**src/rtl/soc_uart.sv**
```systemverilog
// soc_uart: memory-mapped 8N1 UART peripheral.
// DATA register at addr[2]=0, STATUS at addr[2]=1, addr[3]=1 is an unmapped hole.
// One-byte TX holding register in front of the shifter, small RX FIFO behind the receiver.
module soc_uart #(
    parameter int clks_per_bit = 104,
    parameter int rx_fifo_aw   = 2
) (
    input  logic        clk,
    input  logic        reset,
    input  logic [3:0]  addr,
    input  logic        rw,
    input  logic [31:0] din,
    output logic [31:0] dout,
    input  logic        valid,
    output logic        ready,
    input  logic        rx,
    output logic        tx
);
    localparam int CW    = $clog2(clks_per_bit);
    localparam int DEPTH = 1 << rx_fifo_aw;

    localparam logic [CW-1:0]       BIT_LAST  = CW'(clks_per_bit - 1);
    localparam logic [CW-1:0]       HALF_LAST = CW'(clks_per_bit / 2 - 1);
    localparam logic [rx_fifo_aw:0] FIFO_FULL = (rx_fifo_aw + 1)'(DEPTH);

    localparam logic [1:0] ST_IDLE  = 2'd0;
    localparam logic [1:0] ST_START = 2'd1;
    localparam logic [1:0] ST_DATA  = 2'd2;
    localparam logic [1:0] ST_STOP  = 2'd3;

    // Bus response
    logic                  ready_q;
    logic [31:0]           dout_q, dout_d;
    // Transmitter
    logic [1:0]            tx_state_q, tx_state_d;
    logic [CW-1:0]         tx_cnt_q, tx_cnt_d;
    logic [2:0]            tx_bit_q, tx_bit_d;
    logic [7:0]            tx_sh_q, tx_sh_d;
    logic                  tx_q, tx_d;
    logic [7:0]            hold_q, hold_d;
    logic                  hold_full_q, hold_full_d;
    logic                  tx_load;
    // Receiver
    logic                  rx_s1_q, rx_s2_q, rx_prev_q;
    logic [1:0]            rx_state_q, rx_state_d;
    logic [CW-1:0]         rx_cnt_q, rx_cnt_d;
    logic [2:0]            rx_bit_q, rx_bit_d;
    logic [7:0]            rx_sh_q, rx_sh_d;
    logic                  rx_push, rx_ferr;
    // RX FIFO and sticky flags
    logic [7:0]            fifo_mem [DEPTH];
    logic [rx_fifo_aw-1:0] wptr_q, rptr_q;
    logic [rx_fifo_aw:0]   count_q, count_d;
    logic                  overrun_q, overrun_d;
    logic                  ferr_q, ferr_d;
    logic                  fifo_empty, fifo_full, push_ok, pop;
    // Request decode
    logic                  req, data_wr, stall, accept, wr_hold, rd_data, rd_stat;
    logic                  unused_bits;

    assign unused_bits = ^{din[31:8], addr[1:0]};
    assign ready       = ready_q;
    assign dout        = dout_q;
    assign tx          = tx_q;

    // Request decode, read mux, FIFO occupancy and sticky flag update
    always_comb begin
        req        = valid && !ready_q;
        data_wr    = req && rw && !addr[3] && !addr[2];
        stall      = data_wr && hold_full_q;
        accept     = req && !stall;
        wr_hold    = accept && data_wr;
        rd_data    = accept && !rw && !addr[3] && !addr[2];
        rd_stat    = accept && !rw && !addr[3] && addr[2];
        fifo_empty = (count_q == '0);
        fifo_full  = (count_q == FIFO_FULL);
        pop        = rd_data && !fifo_empty;
        // a pop in the same cycle frees the slot, so a full FIFO still accepts the push
        push_ok    = rx_push && (!fifo_full || pop);
        count_d    = count_q + (rx_fifo_aw + 1)'(push_ok) - (rx_fifo_aw + 1)'(pop);

        dout_d = '0;
        if (pop) begin
            dout_d = {24'd0, fifo_mem[rptr_q]};
        end else if (rd_stat) begin
            dout_d = {28'd0, ferr_q, overrun_q, !fifo_empty, hold_full_q};
        end

        // a flag raised in the same cycle as the clearing STATUS read stays set
        overrun_d = overrun_q;
        ferr_d    = ferr_q;
        if (rd_stat) begin
            overrun_d = 1'b0;
            ferr_d    = 1'b0;
        end
        if (rx_push && !push_ok) overrun_d = 1'b1;
        if (rx_ferr)             ferr_d    = 1'b1;
    end

    // Bus response: one-cycle ready pulse, read data only while ready is high
    always_ff @(posedge clk or posedge reset) begin
        if (reset) begin
            ready_q <= 1'b0;
            dout_q  <= '0;
        end else begin
            ready_q <= accept;
            dout_q  <= dout_d;
        end
    end

    // TX next state: holding register hand-off, bit timing and shifting
    always_comb begin
        tx_state_d  = tx_state_q;
        tx_cnt_d    = tx_cnt_q;
        tx_bit_d    = tx_bit_q;
        tx_sh_d     = tx_sh_q;
        tx_d        = tx_q;
        hold_d      = hold_q;
        hold_full_d = hold_full_q;
        tx_load     = 1'b0;
        case (tx_state_q)
            ST_IDLE: tx_load = hold_full_q;
            ST_START: begin
                if (tx_cnt_q == BIT_LAST) begin
                    tx_cnt_d   = '0;
                    tx_bit_d   = '0;
                    tx_d       = tx_sh_q[0];
                    tx_state_d = ST_DATA;
                end else begin
                    tx_cnt_d = tx_cnt_q + 1'b1;
                end
            end
            ST_DATA: begin
                if (tx_cnt_q == BIT_LAST) begin
                    tx_cnt_d = '0;
                    if (tx_bit_q == 3'd7) begin
                        tx_d       = 1'b1;
                        tx_state_d = ST_STOP;
                    end else begin
                        tx_bit_d = tx_bit_q + 1'b1;
                        tx_sh_d  = {1'b0, tx_sh_q[7:1]};
                        tx_d     = tx_sh_q[1];
                    end
                end else begin
                    tx_cnt_d = tx_cnt_q + 1'b1;
                end
            end
            ST_STOP: begin
                if (tx_cnt_q == BIT_LAST) begin
                    tx_cnt_d = '0;
                    if (hold_full_q) tx_load = 1'b1;
                    else             tx_state_d = ST_IDLE;
                end else begin
                    tx_cnt_d = tx_cnt_q + 1'b1;
                end
            end
            default: tx_state_d = ST_IDLE;
        endcase
        // loading at the end of STOP chains straight into the next START bit
        if (tx_load) begin
            tx_sh_d     = hold_q;
            hold_full_d = 1'b0;
            tx_state_d  = ST_START;
            tx_cnt_d    = '0;
            tx_d        = 1'b0;
        end
        if (wr_hold) begin
            hold_d      = din[7:0];
            hold_full_d = 1'b1;
        end
    end

    // TX state registers; the line idles high
    always_ff @(posedge clk or posedge reset) begin
        if (reset) begin
            tx_state_q  <= ST_IDLE;
            tx_cnt_q    <= '0;
            tx_bit_q    <= '0;
            tx_sh_q     <= '0;
            tx_q        <= 1'b1;
            hold_q      <= '0;
            hold_full_q <= 1'b0;
        end else begin
            tx_state_q  <= tx_state_d;
            tx_cnt_q    <= tx_cnt_d;
            tx_bit_q    <= tx_bit_d;
            tx_sh_q     <= tx_sh_d;
            tx_q        <= tx_d;
            hold_q      <= hold_d;
            hold_full_q <= hold_full_d;
        end
    end

    // RX next state: start-bit qualification at mid-bit, then one sample per bit period
    always_comb begin
        rx_state_d = rx_state_q;
        rx_cnt_d   = rx_cnt_q;
        rx_bit_d   = rx_bit_q;
        rx_sh_d    = rx_sh_q;
        rx_push    = 1'b0;
        rx_ferr    = 1'b0;
        case (rx_state_q)
            ST_IDLE: begin
                if (rx_prev_q && !rx_s2_q) begin
                    rx_cnt_d   = '0;
                    rx_state_d = ST_START;
                end
            end
            ST_START: begin
                if (rx_cnt_q == HALF_LAST) begin
                    rx_cnt_d   = '0;
                    rx_bit_d   = '0;
                    rx_state_d = rx_s2_q ? ST_IDLE : ST_DATA;
                end else begin
                    rx_cnt_d = rx_cnt_q + 1'b1;
                end
            end
            ST_DATA: begin
                if (rx_cnt_q == BIT_LAST) begin
                    rx_cnt_d = '0;
                    rx_sh_d  = {rx_s2_q, rx_sh_q[7:1]};
                    rx_bit_d = rx_bit_q + 1'b1;
                    if (rx_bit_q == 3'd7) rx_state_d = ST_STOP;
                end else begin
                    rx_cnt_d = rx_cnt_q + 1'b1;
                end
            end
            ST_STOP: begin
                if (rx_cnt_q == BIT_LAST) begin
                    rx_cnt_d   = '0;
                    rx_state_d = ST_IDLE;
                    rx_push    = rx_s2_q;
                    rx_ferr    = !rx_s2_q;
                end else begin
                    rx_cnt_d = rx_cnt_q + 1'b1;
                end
            end
            default: rx_state_d = ST_IDLE;
        endcase
    end

    // RX synchroniser, edge-detect history and receiver state registers
    always_ff @(posedge clk or posedge reset) begin
        if (reset) begin
            rx_s1_q    <= 1'b1;
            rx_s2_q    <= 1'b1;
            rx_prev_q  <= 1'b1;
            rx_state_q <= ST_IDLE;
            rx_cnt_q   <= '0;
            rx_bit_q   <= '0;
            rx_sh_q    <= '0;
        end else begin
            rx_s1_q    <= rx;
            rx_s2_q    <= rx_s1_q;
            rx_prev_q  <= rx_s2_q;
            rx_state_q <= rx_state_d;
            rx_cnt_q   <= rx_cnt_d;
            rx_bit_q   <= rx_bit_d;
            rx_sh_q    <= rx_sh_d;
        end
    end

    // RX FIFO storage; only slots below the count are ever read, so no reset
    always_ff @(posedge clk) begin
        if (push_ok) fifo_mem[wptr_q] <= rx_sh_q;
    end

    // RX FIFO pointers, occupancy and sticky error flags
    always_ff @(posedge clk or posedge reset) begin
        if (reset) begin
            wptr_q    <= '0;
            rptr_q    <= '0;
            count_q   <= '0;
            overrun_q <= 1'b0;
            ferr_q    <= 1'b0;
        end else begin
            if (push_ok) wptr_q <= wptr_q + 1'b1;
            if (pop)     rptr_q <= rptr_q + 1'b1;
            count_q   <= count_d;
            overrun_q <= overrun_d;
            ferr_q    <= ferr_d;
        end
    end

endmodule

```
**config.mk**
```make
export PLATFORM = ihp-sg13g2
export DESIGN_NAME = soc_uart
export DESIGN_NICKNAME = d
export VERILOG_FILES = /design/src/rtl/soc_uart.sv
export SDC_FILE = /design/constraint.sdc
export NUM_CORES = 1
export LEC_CHECK = 0
export BUFFER_PORTS_ARGS = -buffer_cell sg13g2_buf_4
export CELL_PAD_IN_SITES_DETAIL_PLACEMENT = 1
export CELL_PAD_IN_SITES_GLOBAL_PLACEMENT = 1
export CORE_MARGIN = 25
export CORE_UTILIZATION = 43
export CTS_CLUSTER_SIZE = 6
export DETAILED_ROUTE_END_ITERATION = 6
export PLACE_DENSITY = 0.74
export RECOVER_POWER = 50
export SKIP_CTS_REPAIR_TIMING = 1
export SYNTH_ARGS = -nofsm -noshare
export SYNTH_HDL_FRONTEND = slang
export SYNTH_SLANG_ARGS = --single-unit
```
**constraint.sdc**
```tcl
create_clock -name clk -period 1.65 [get_ports clk]
set_input_delay 0.33 -clock clk [delete_from_list [all_inputs] [get_ports clk]]
set_output_delay 0.33 -clock clk [all_outputs]
set_load 0.01 [all_outputs]
```
==> run_results.csv, run 1 <==
group,metric,value,unit
run_status,violations,"fanout limit",
timing,relSlewSlack,81.2,%
floorplanning,start_util,43.9,%
placement,placed_area,9680,um^2
floorplanning,rows,38,
cts,clock_tree.root_cell,"buf_8",
synth,synth_compound_area_share,5.89,%
routing,post_drt_wl_per_cell,29.9,um
routing,vias_per_cell,6.18,
routing,vias,3367,
final_layout,post-route-util,49.8,%
timing,period_share,87.4,%
cts,clk_pin_slew_worst_paths,0.03,ns
min_path,hp-class,"reg -> reg",
final_layout,diodes,0,
synth,yosysWarnings,1,
routing,drtAntennaViolNets,0,
final_layout,finalNonFillerCells,545,
synth,ys_types,38,
synth,syn_inst,456,
floorplanning,die_w,196,um
critical_path,r2r_slack,0.21,ns
synth,synth_mux_area_share,15.6,%
critical_path,cp-start-kind,"register",
final_layout,final_common_cell,"dfrbpq_1",
placement,io_buffers,24,
critical_path,r2r-end,"fifo_mem[2][1]",
floorplanning,io_pins,75,
cts,htreeDepth,4,
floorplanning,die_h,196,um
timing,drv_fanout,1,
timing,whs,0.194,ns
synth,synth_comb_area_leader,"multiplexers",
critical_path,arrival,1.62,ns
run,cap_viol_max_count,0,
min_path,min_to,"rx_s2_q",
synth,syn_area_per_cell,20.1,um^2
final_layout,mostFrequentLayoutCells,"103 x dfrbpq_1, 66 x mux2_1, 42 x buf_1, 32 x o21ai_1, 32 x tiehi",
final_layout,drive_above_1_share,7.71,%
synth,synthXorXnorAreaFrac,2.06,%
placement,place_congestion,0.533,
routing,detailedRoute.firstPassIterationCount,4,
cts,numCtsBuffers,17,
min_path,min_path_cells,0,
critical_path,reg2reg_depth,5,
final_layout,syn2layout_area_growth,13.4,%
timing,rsz0062_at_grt,"false",
cts,clock_path_buffers,2,
critical_path,path_class,"reg -> reg",
timing,finalCriticalPeriod,1.44,ns
power,ir_drop,9.99,mV
synth,yosysSeqAreaShare,55.1,%
synth,synth_ff_type,"dfrbpq_1",
floorplanning,coreArea,20800,um^2
timing,worst_pin_slew,0.472,ns
cts,clk_latency,0.30,ns
final_layout,final_area,10400,um^2
floorplanning,fp.dieArea,38400,um^2
grt,grt_pass1_wl,26000,um
floorplanning,taps,0,
timing,clock_skew,0.0133,ns
grt,antenna_found_initial,0,
timing,setup_viol,0,
placement,place_inst,519,
final_layout,fin_nets,579,
critical_path,cp-end-kind,"register",
cts,clock-sinks,103,
timing,fmax,693,MHz
min_path,min-delay-start,"rx_s1_q",
placement,dp_hpwl,12200,um
power,power.density,575,nW/um^2
grt,grt_max_degree,17,
synth,synth-seq-cells,103,
synth,netlist_area,9150,um^2
routing,routed_wl,16300,um
run_status,status,"finished, violations left",
synth,synthSimpleGateAreaFrac,14.7,%
power,p_leak,669,nW
timing,hold_viol,0,
cts,cts_tree,"built",
routing,drt_iter0_drc,154,
timing,fin_setup_tns,0,ns
critical_path,path_max_fanout,8,
timing,drv_slew,0,
grt,grt_overflow,0,
critical_path,required,1.83,ns
grt,grt_util_all_layers,5.84,%
grt,grt_pass1_vias,3692,
critical_path,r2r_start,"rx_cnt_q[6]",
routing,drc,0,
==> worst max path at each step <==
stage           startpoint              to  slack, ns  cells after the start
5_1_grt        rx_cnt_q[5]  fifo_mem[1][2]        0.1                      7
6_report       rx_cnt_q[6]  fifo_mem[2][1]       0.21                      5
2_1_floorplan      addr[2]  fifo_mem[2][2]       0.32                      8
3_3_place_gp       addr[3]  fifo_mem[2][0]       0.14                      6
3_5_place_dp       addr[3]  fifo_mem[2][6]       0.12                      6
4_1_cts        rx_cnt_q[0]  fifo_mem[1][2]       0.20                      7
==> power breakdown <==
part / internal (W) / total, W / switching (W)
clock: 0.00147 / 0.00221 / 0.000745
sequential: 0.00350 / 0.00355 / 0.0000498
combinational: 0.0000907 / 0.000210 / 0.000119
total: 0.00506 / 0.00597 / 0.000914
==> per-stage QoR <==
stage,worst slack (ns),power (W)
floorplan,0.317,0.00372
global placement,0.140,0.00378
detailed placement,0.116,0.00379
CTS,0.200,0.00601
global route,0.0952,0.00613
finish,0.208,0.00597
==> critical path, stage by stage (launching register included) <==
cell	delay, ns
dfrbpq_1	0.22
nor2b_1	0.17
nand2_2	0.12
or3_2	0.23
or4_1	0.40
mux2_1	0.19
==> area by class of cell <==
class | instances | area, um^2
multi-input combinational | 283 | 3480
tie | 56 | 406
sequential | 103 | 5050
inverter | 15 | 81.6
clock buffer | 17 | 749
clock inverter | 9 | 49.0
timing repair buffer | 62 | 562
fill | 1316 | 10400
==> cells by family after synthesis <==
kind of cell              after synthesis
muxes                                  72
AOI/OAI and AO/OA                      56
buffers and inverters                  68
other                                   2
xor gates and xnor gates               13
DFF                                   103
and+or+nand+nor                       142
==> layer usage <==
layer   up-vias  wire [um]  global-route usage, %  share of wire (%)
Metal2     1588       9000                   14.9                 55
Metal3       12       7300                   9.10                 45
Metal1     1767          -                      -                  -
Metal4        0         21                      0               0.13
Metal5        -          0                      0                  0
==> state kept, by name, summed over array words and instances, names as in the netlist, 3 cells and up <==
name	cells
count_q	3
dout	8
fifo_mem	32
hold_q	8
rx_bit_q	3
rx_cnt_q	7
rx_sh_q	8
tx_bit_q	3
tx_cnt_q	7
tx_sh_q	8
==> synthesized netlist by cell type (7+ instances only) <==
| master | number | area share [%] |
|---|---|---|
| nor3_1 | 10 | 0.99 |
| buf_1 | 37 | 2.9 |
| nand2_1 | 19 | 1.5 |
| a21oi_1 | 13 | 1.3 |
| and2_1 | 14 | 1.4 |
| nor2_1 | 30 | 2.4 |
| xnor2_1 | 7 | 1.1 |
| buf_2 | 7 | 0.69 |
| o21ai_1 | 32 | 3.2 |
| inv_1 | 15 | 0.89 |
| mux2_1 | 66 | 13 |
| dfrbpq_1 | 103 | 55 |
| nand4_1 | 7 | 0.83 |
| nand3_1 | 16 | 1.6 |
Note: power is estimated with default switching activity, not from simulation.
==> run 2: changes to the inputs <==
--- a/config.mk
+++ b/config.mk
@@ -9,10 +9,10 @@
 export CELL_PAD_IN_SITES_DETAIL_PLACEMENT = 1
 export CELL_PAD_IN_SITES_GLOBAL_PLACEMENT = 1
 export CORE_MARGIN = 25
-export CORE_UTILIZATION = 43
+export CORE_UTILIZATION = 47
 export CTS_CLUSTER_SIZE = 6
 export DETAILED_ROUTE_END_ITERATION = 6
-export PLACE_DENSITY = 0.74
+export PLACE_DENSITY = 0.77
 export RECOVER_POWER = 50
 export SKIP_CTS_REPAIR_TIMING = 1
 export SYNTH_ARGS = -nofsm -noshare
==> constraint.sdc (replaced) <==
create_clock -name clk -period 1.4 [get_ports clk]
set_input_delay 0.28 -clock clk [delete_from_list [all_inputs] [get_ports clk]]
set_output_delay 0.28 -clock clk [all_outputs]
set_load 0.02 [all_outputs]
==> run 2 against run 1 <==
Critical path depth grew 1. Combinational power grew 26%. Design area grew 2.3%. Sequential power grew 18%. Count of clock-buffer cells in the layout is the same. The run still ends with fanout limit unresolved. Critical endpoint is now fifo_mem[2][5]. Core utilization grew 6.4 points.
==> run_results.csv, run 2 (synthesis gave the netlist of run 1 again) <==
group,metric,value,unit
floorplanning,io_pins,75,
min_path,hp-class,"in -> reg",
final_layout,largest_reg_flops,32,
cts,clock_tree.root_cell,"buf_8",
critical_path,cpPeakStageDelay,0.24,ns
routing,drt_iter0_drc,174,
cts,clk_pin_slew_worst_paths,0.03,ns
cts,clock-sinks,103,
min_path,min_path_cells,2,
timing,worst_pin_slew,0.367,ns
power,p_leak,528,nW
final_layout,syn2layout_area_growth,16.0,%
final_layout,mostFrequentLayoutCells,"99 x dfrbpq_1, 66 x mux2_1, 57 x buf_1, 32 x o21ai_1, 32 x tiehi",
timing,fmax,749,MHz
critical_path,path_max_fanout,8,
critical_path,r2r-end,"fifo_mem[2][5]",
cts,cts_tree,"built",
placement,placed_area,9800,um^2
final_layout,drive_above_1_share,9.56,%
timing,finalCriticalPeriod,1.33,ns
final_layout,finalNonFillerCells,565,
timing,rsz0062_at_grt,"true",
timing,period_share,95.3,%
routing,drtAntennaViolNets,0,
placement,place_congestion,0.514,
grt,grt_pass1_vias,3715,
floorplanning,start_util,48.5,%
cts,clk_latency,0.30,ns
floorplanning,fp.dieArea,35900,um^2
power,ir_drop,7.15,mV
final_layout,post-route-util,56.2,%
final_layout,top_register,"fifo_mem",
grt,antenna_found_initial,0,
floorplanning,taps,0,
cts,clock_path_buffers,2,
final_layout,final_area,10600,um^2
final_layout,diodes,0,
min_path,min_to,"hold_q[4]",
placement,dp_hpwl,11400,um
floorplanning,die_h,190,um
critical_path,reg2reg_depth,6,
floorplanning,coreArea,18900,um^2
critical_path,r2r_slack,0.07,ns
timing,hold_viol,0,
final_layout,final_common_cell,"dfrbpq_1",
placement,io_buffers,24,
critical_path,cp-end-kind,"register",
routing,post_drt_wl_per_cell,28.0,um
grt,grt_util_all_layers,6.02,%
floorplanning,rows,36,
placement,place_inst,529,
cts,htreeDepth,4,
critical_path,cp_slowest_cell,"or3_2",
timing,setup_viol,0,
routing,drc,0,
routing,vias,3474,
run_status,violations,"fanout limit",
routing,detailedRoute.firstPassIterationCount,4,
timing,drv_slew,0,
run_status,status,"finished, violations left",
timing,relSlewSlack,85.4,%
run,cap_viol_max_count,0,
final_layout,fin_nets,599,
critical_path,cp-start-kind,"register",
timing,clock_skew,0.00783,ns
routing,routed_wl,15800,um
critical_path,path_class,"reg -> reg",
critical_path,arrival,1.51,ns
grt,grt_max_degree,17,
power,power.density,665,nW/um^2
cts,numCtsBuffers,17,
grt,grt_overflow,0,
critical_path,cp_cell_sequence,"nor2b_1, nand2_2, or3_2, or4_1, buf_4, mux2_1",
min_path,min-delay-start,"din[4]",
grt,grt_pass1_wl,25100,um
critical_path,r2r_start,"rx_cnt_q[4]",
routing,vias_per_cell,6.15,
floorplanning,die_w,190,um
critical_path,required,1.57,ns
timing,drv_fanout,1,
## run 2: changes by cell type in the layout (fill, tap and decap cells not counted), moves of 3 or more
| cell | delta |
|---|---|
| dfrbpq_2 | +4 |
| buf_4 | +4 |
| buf_1 | +15 |
| dfrbpq_1 | -4 |
| buf_8 | +3 |
## run 2: layout make-up
cell class                 count  area [um^2]
fill                        1161         8260
sequential                   103         5050
multi-input combinational    283         3500
timing repair buffer          82          777
clock buffer                  17          749
tie                           56          406
inverter                      15         81.6
clock inverter                 9         49.0
## run 2: critical path, delay by kind of cell (launching register included)
kind	cells	cell delay [ns]
flops	1	0.22
mux	1	0.15
simple gates	4	0.70
buf+inv	1	0.13
## run 2: how the worst max path moves through the flow
stage	slack (ns)	end	from
after floorplan	0.12	fifo_mem[2][2]	addr[2]
after global placement	0.06	fifo_mem[3][0]	addr[3]
after detailed placement	-0.006	fifo_mem[3][1]	rx_cnt_q[5]
after CTS	-0.003	fifo_mem[3][4]	rx_cnt_q[5]
after global routing	-0.03	fifo_mem[3][1]	rx_cnt_q[5]
final	0.07	fifo_mem[2][5]	rx_cnt_q[4]
## run 2: report_power, final
part	switching [W]	internal, W
sequential	0.0000545	0.00413
clock	0.000884	0.00173
combinational	0.000151	0.000114
total	0.00109	0.00597
## run 2: metrics by stage
stage               hold WS (ns)  total power (W)  setup TNS [ns]  setup WS, ns
floorplan                  0.184          0.00440               0         0.117
global placement           0.186          0.00446               0        0.0606
detailed placement         0.187          0.00447        -0.00793      -0.00628
CTS                       0.0912          0.00708        -0.00737      -0.00297
global route               0.143          0.00726          -0.186       -0.0310
finish                     0.176          0.00706               0        0.0655
## run 2: layer usage
metal   wire length (um)  vias to the layer above  part of all wire (%)  GRT usage (%)
Metal1                 -                     1800                     -              -
Metal2              8740                     1628                    55           15.4
Metal3              6870                       46                    43           9.34
Metal4               201                        0                   1.3              0
Metal5                 0                        -                     0              0
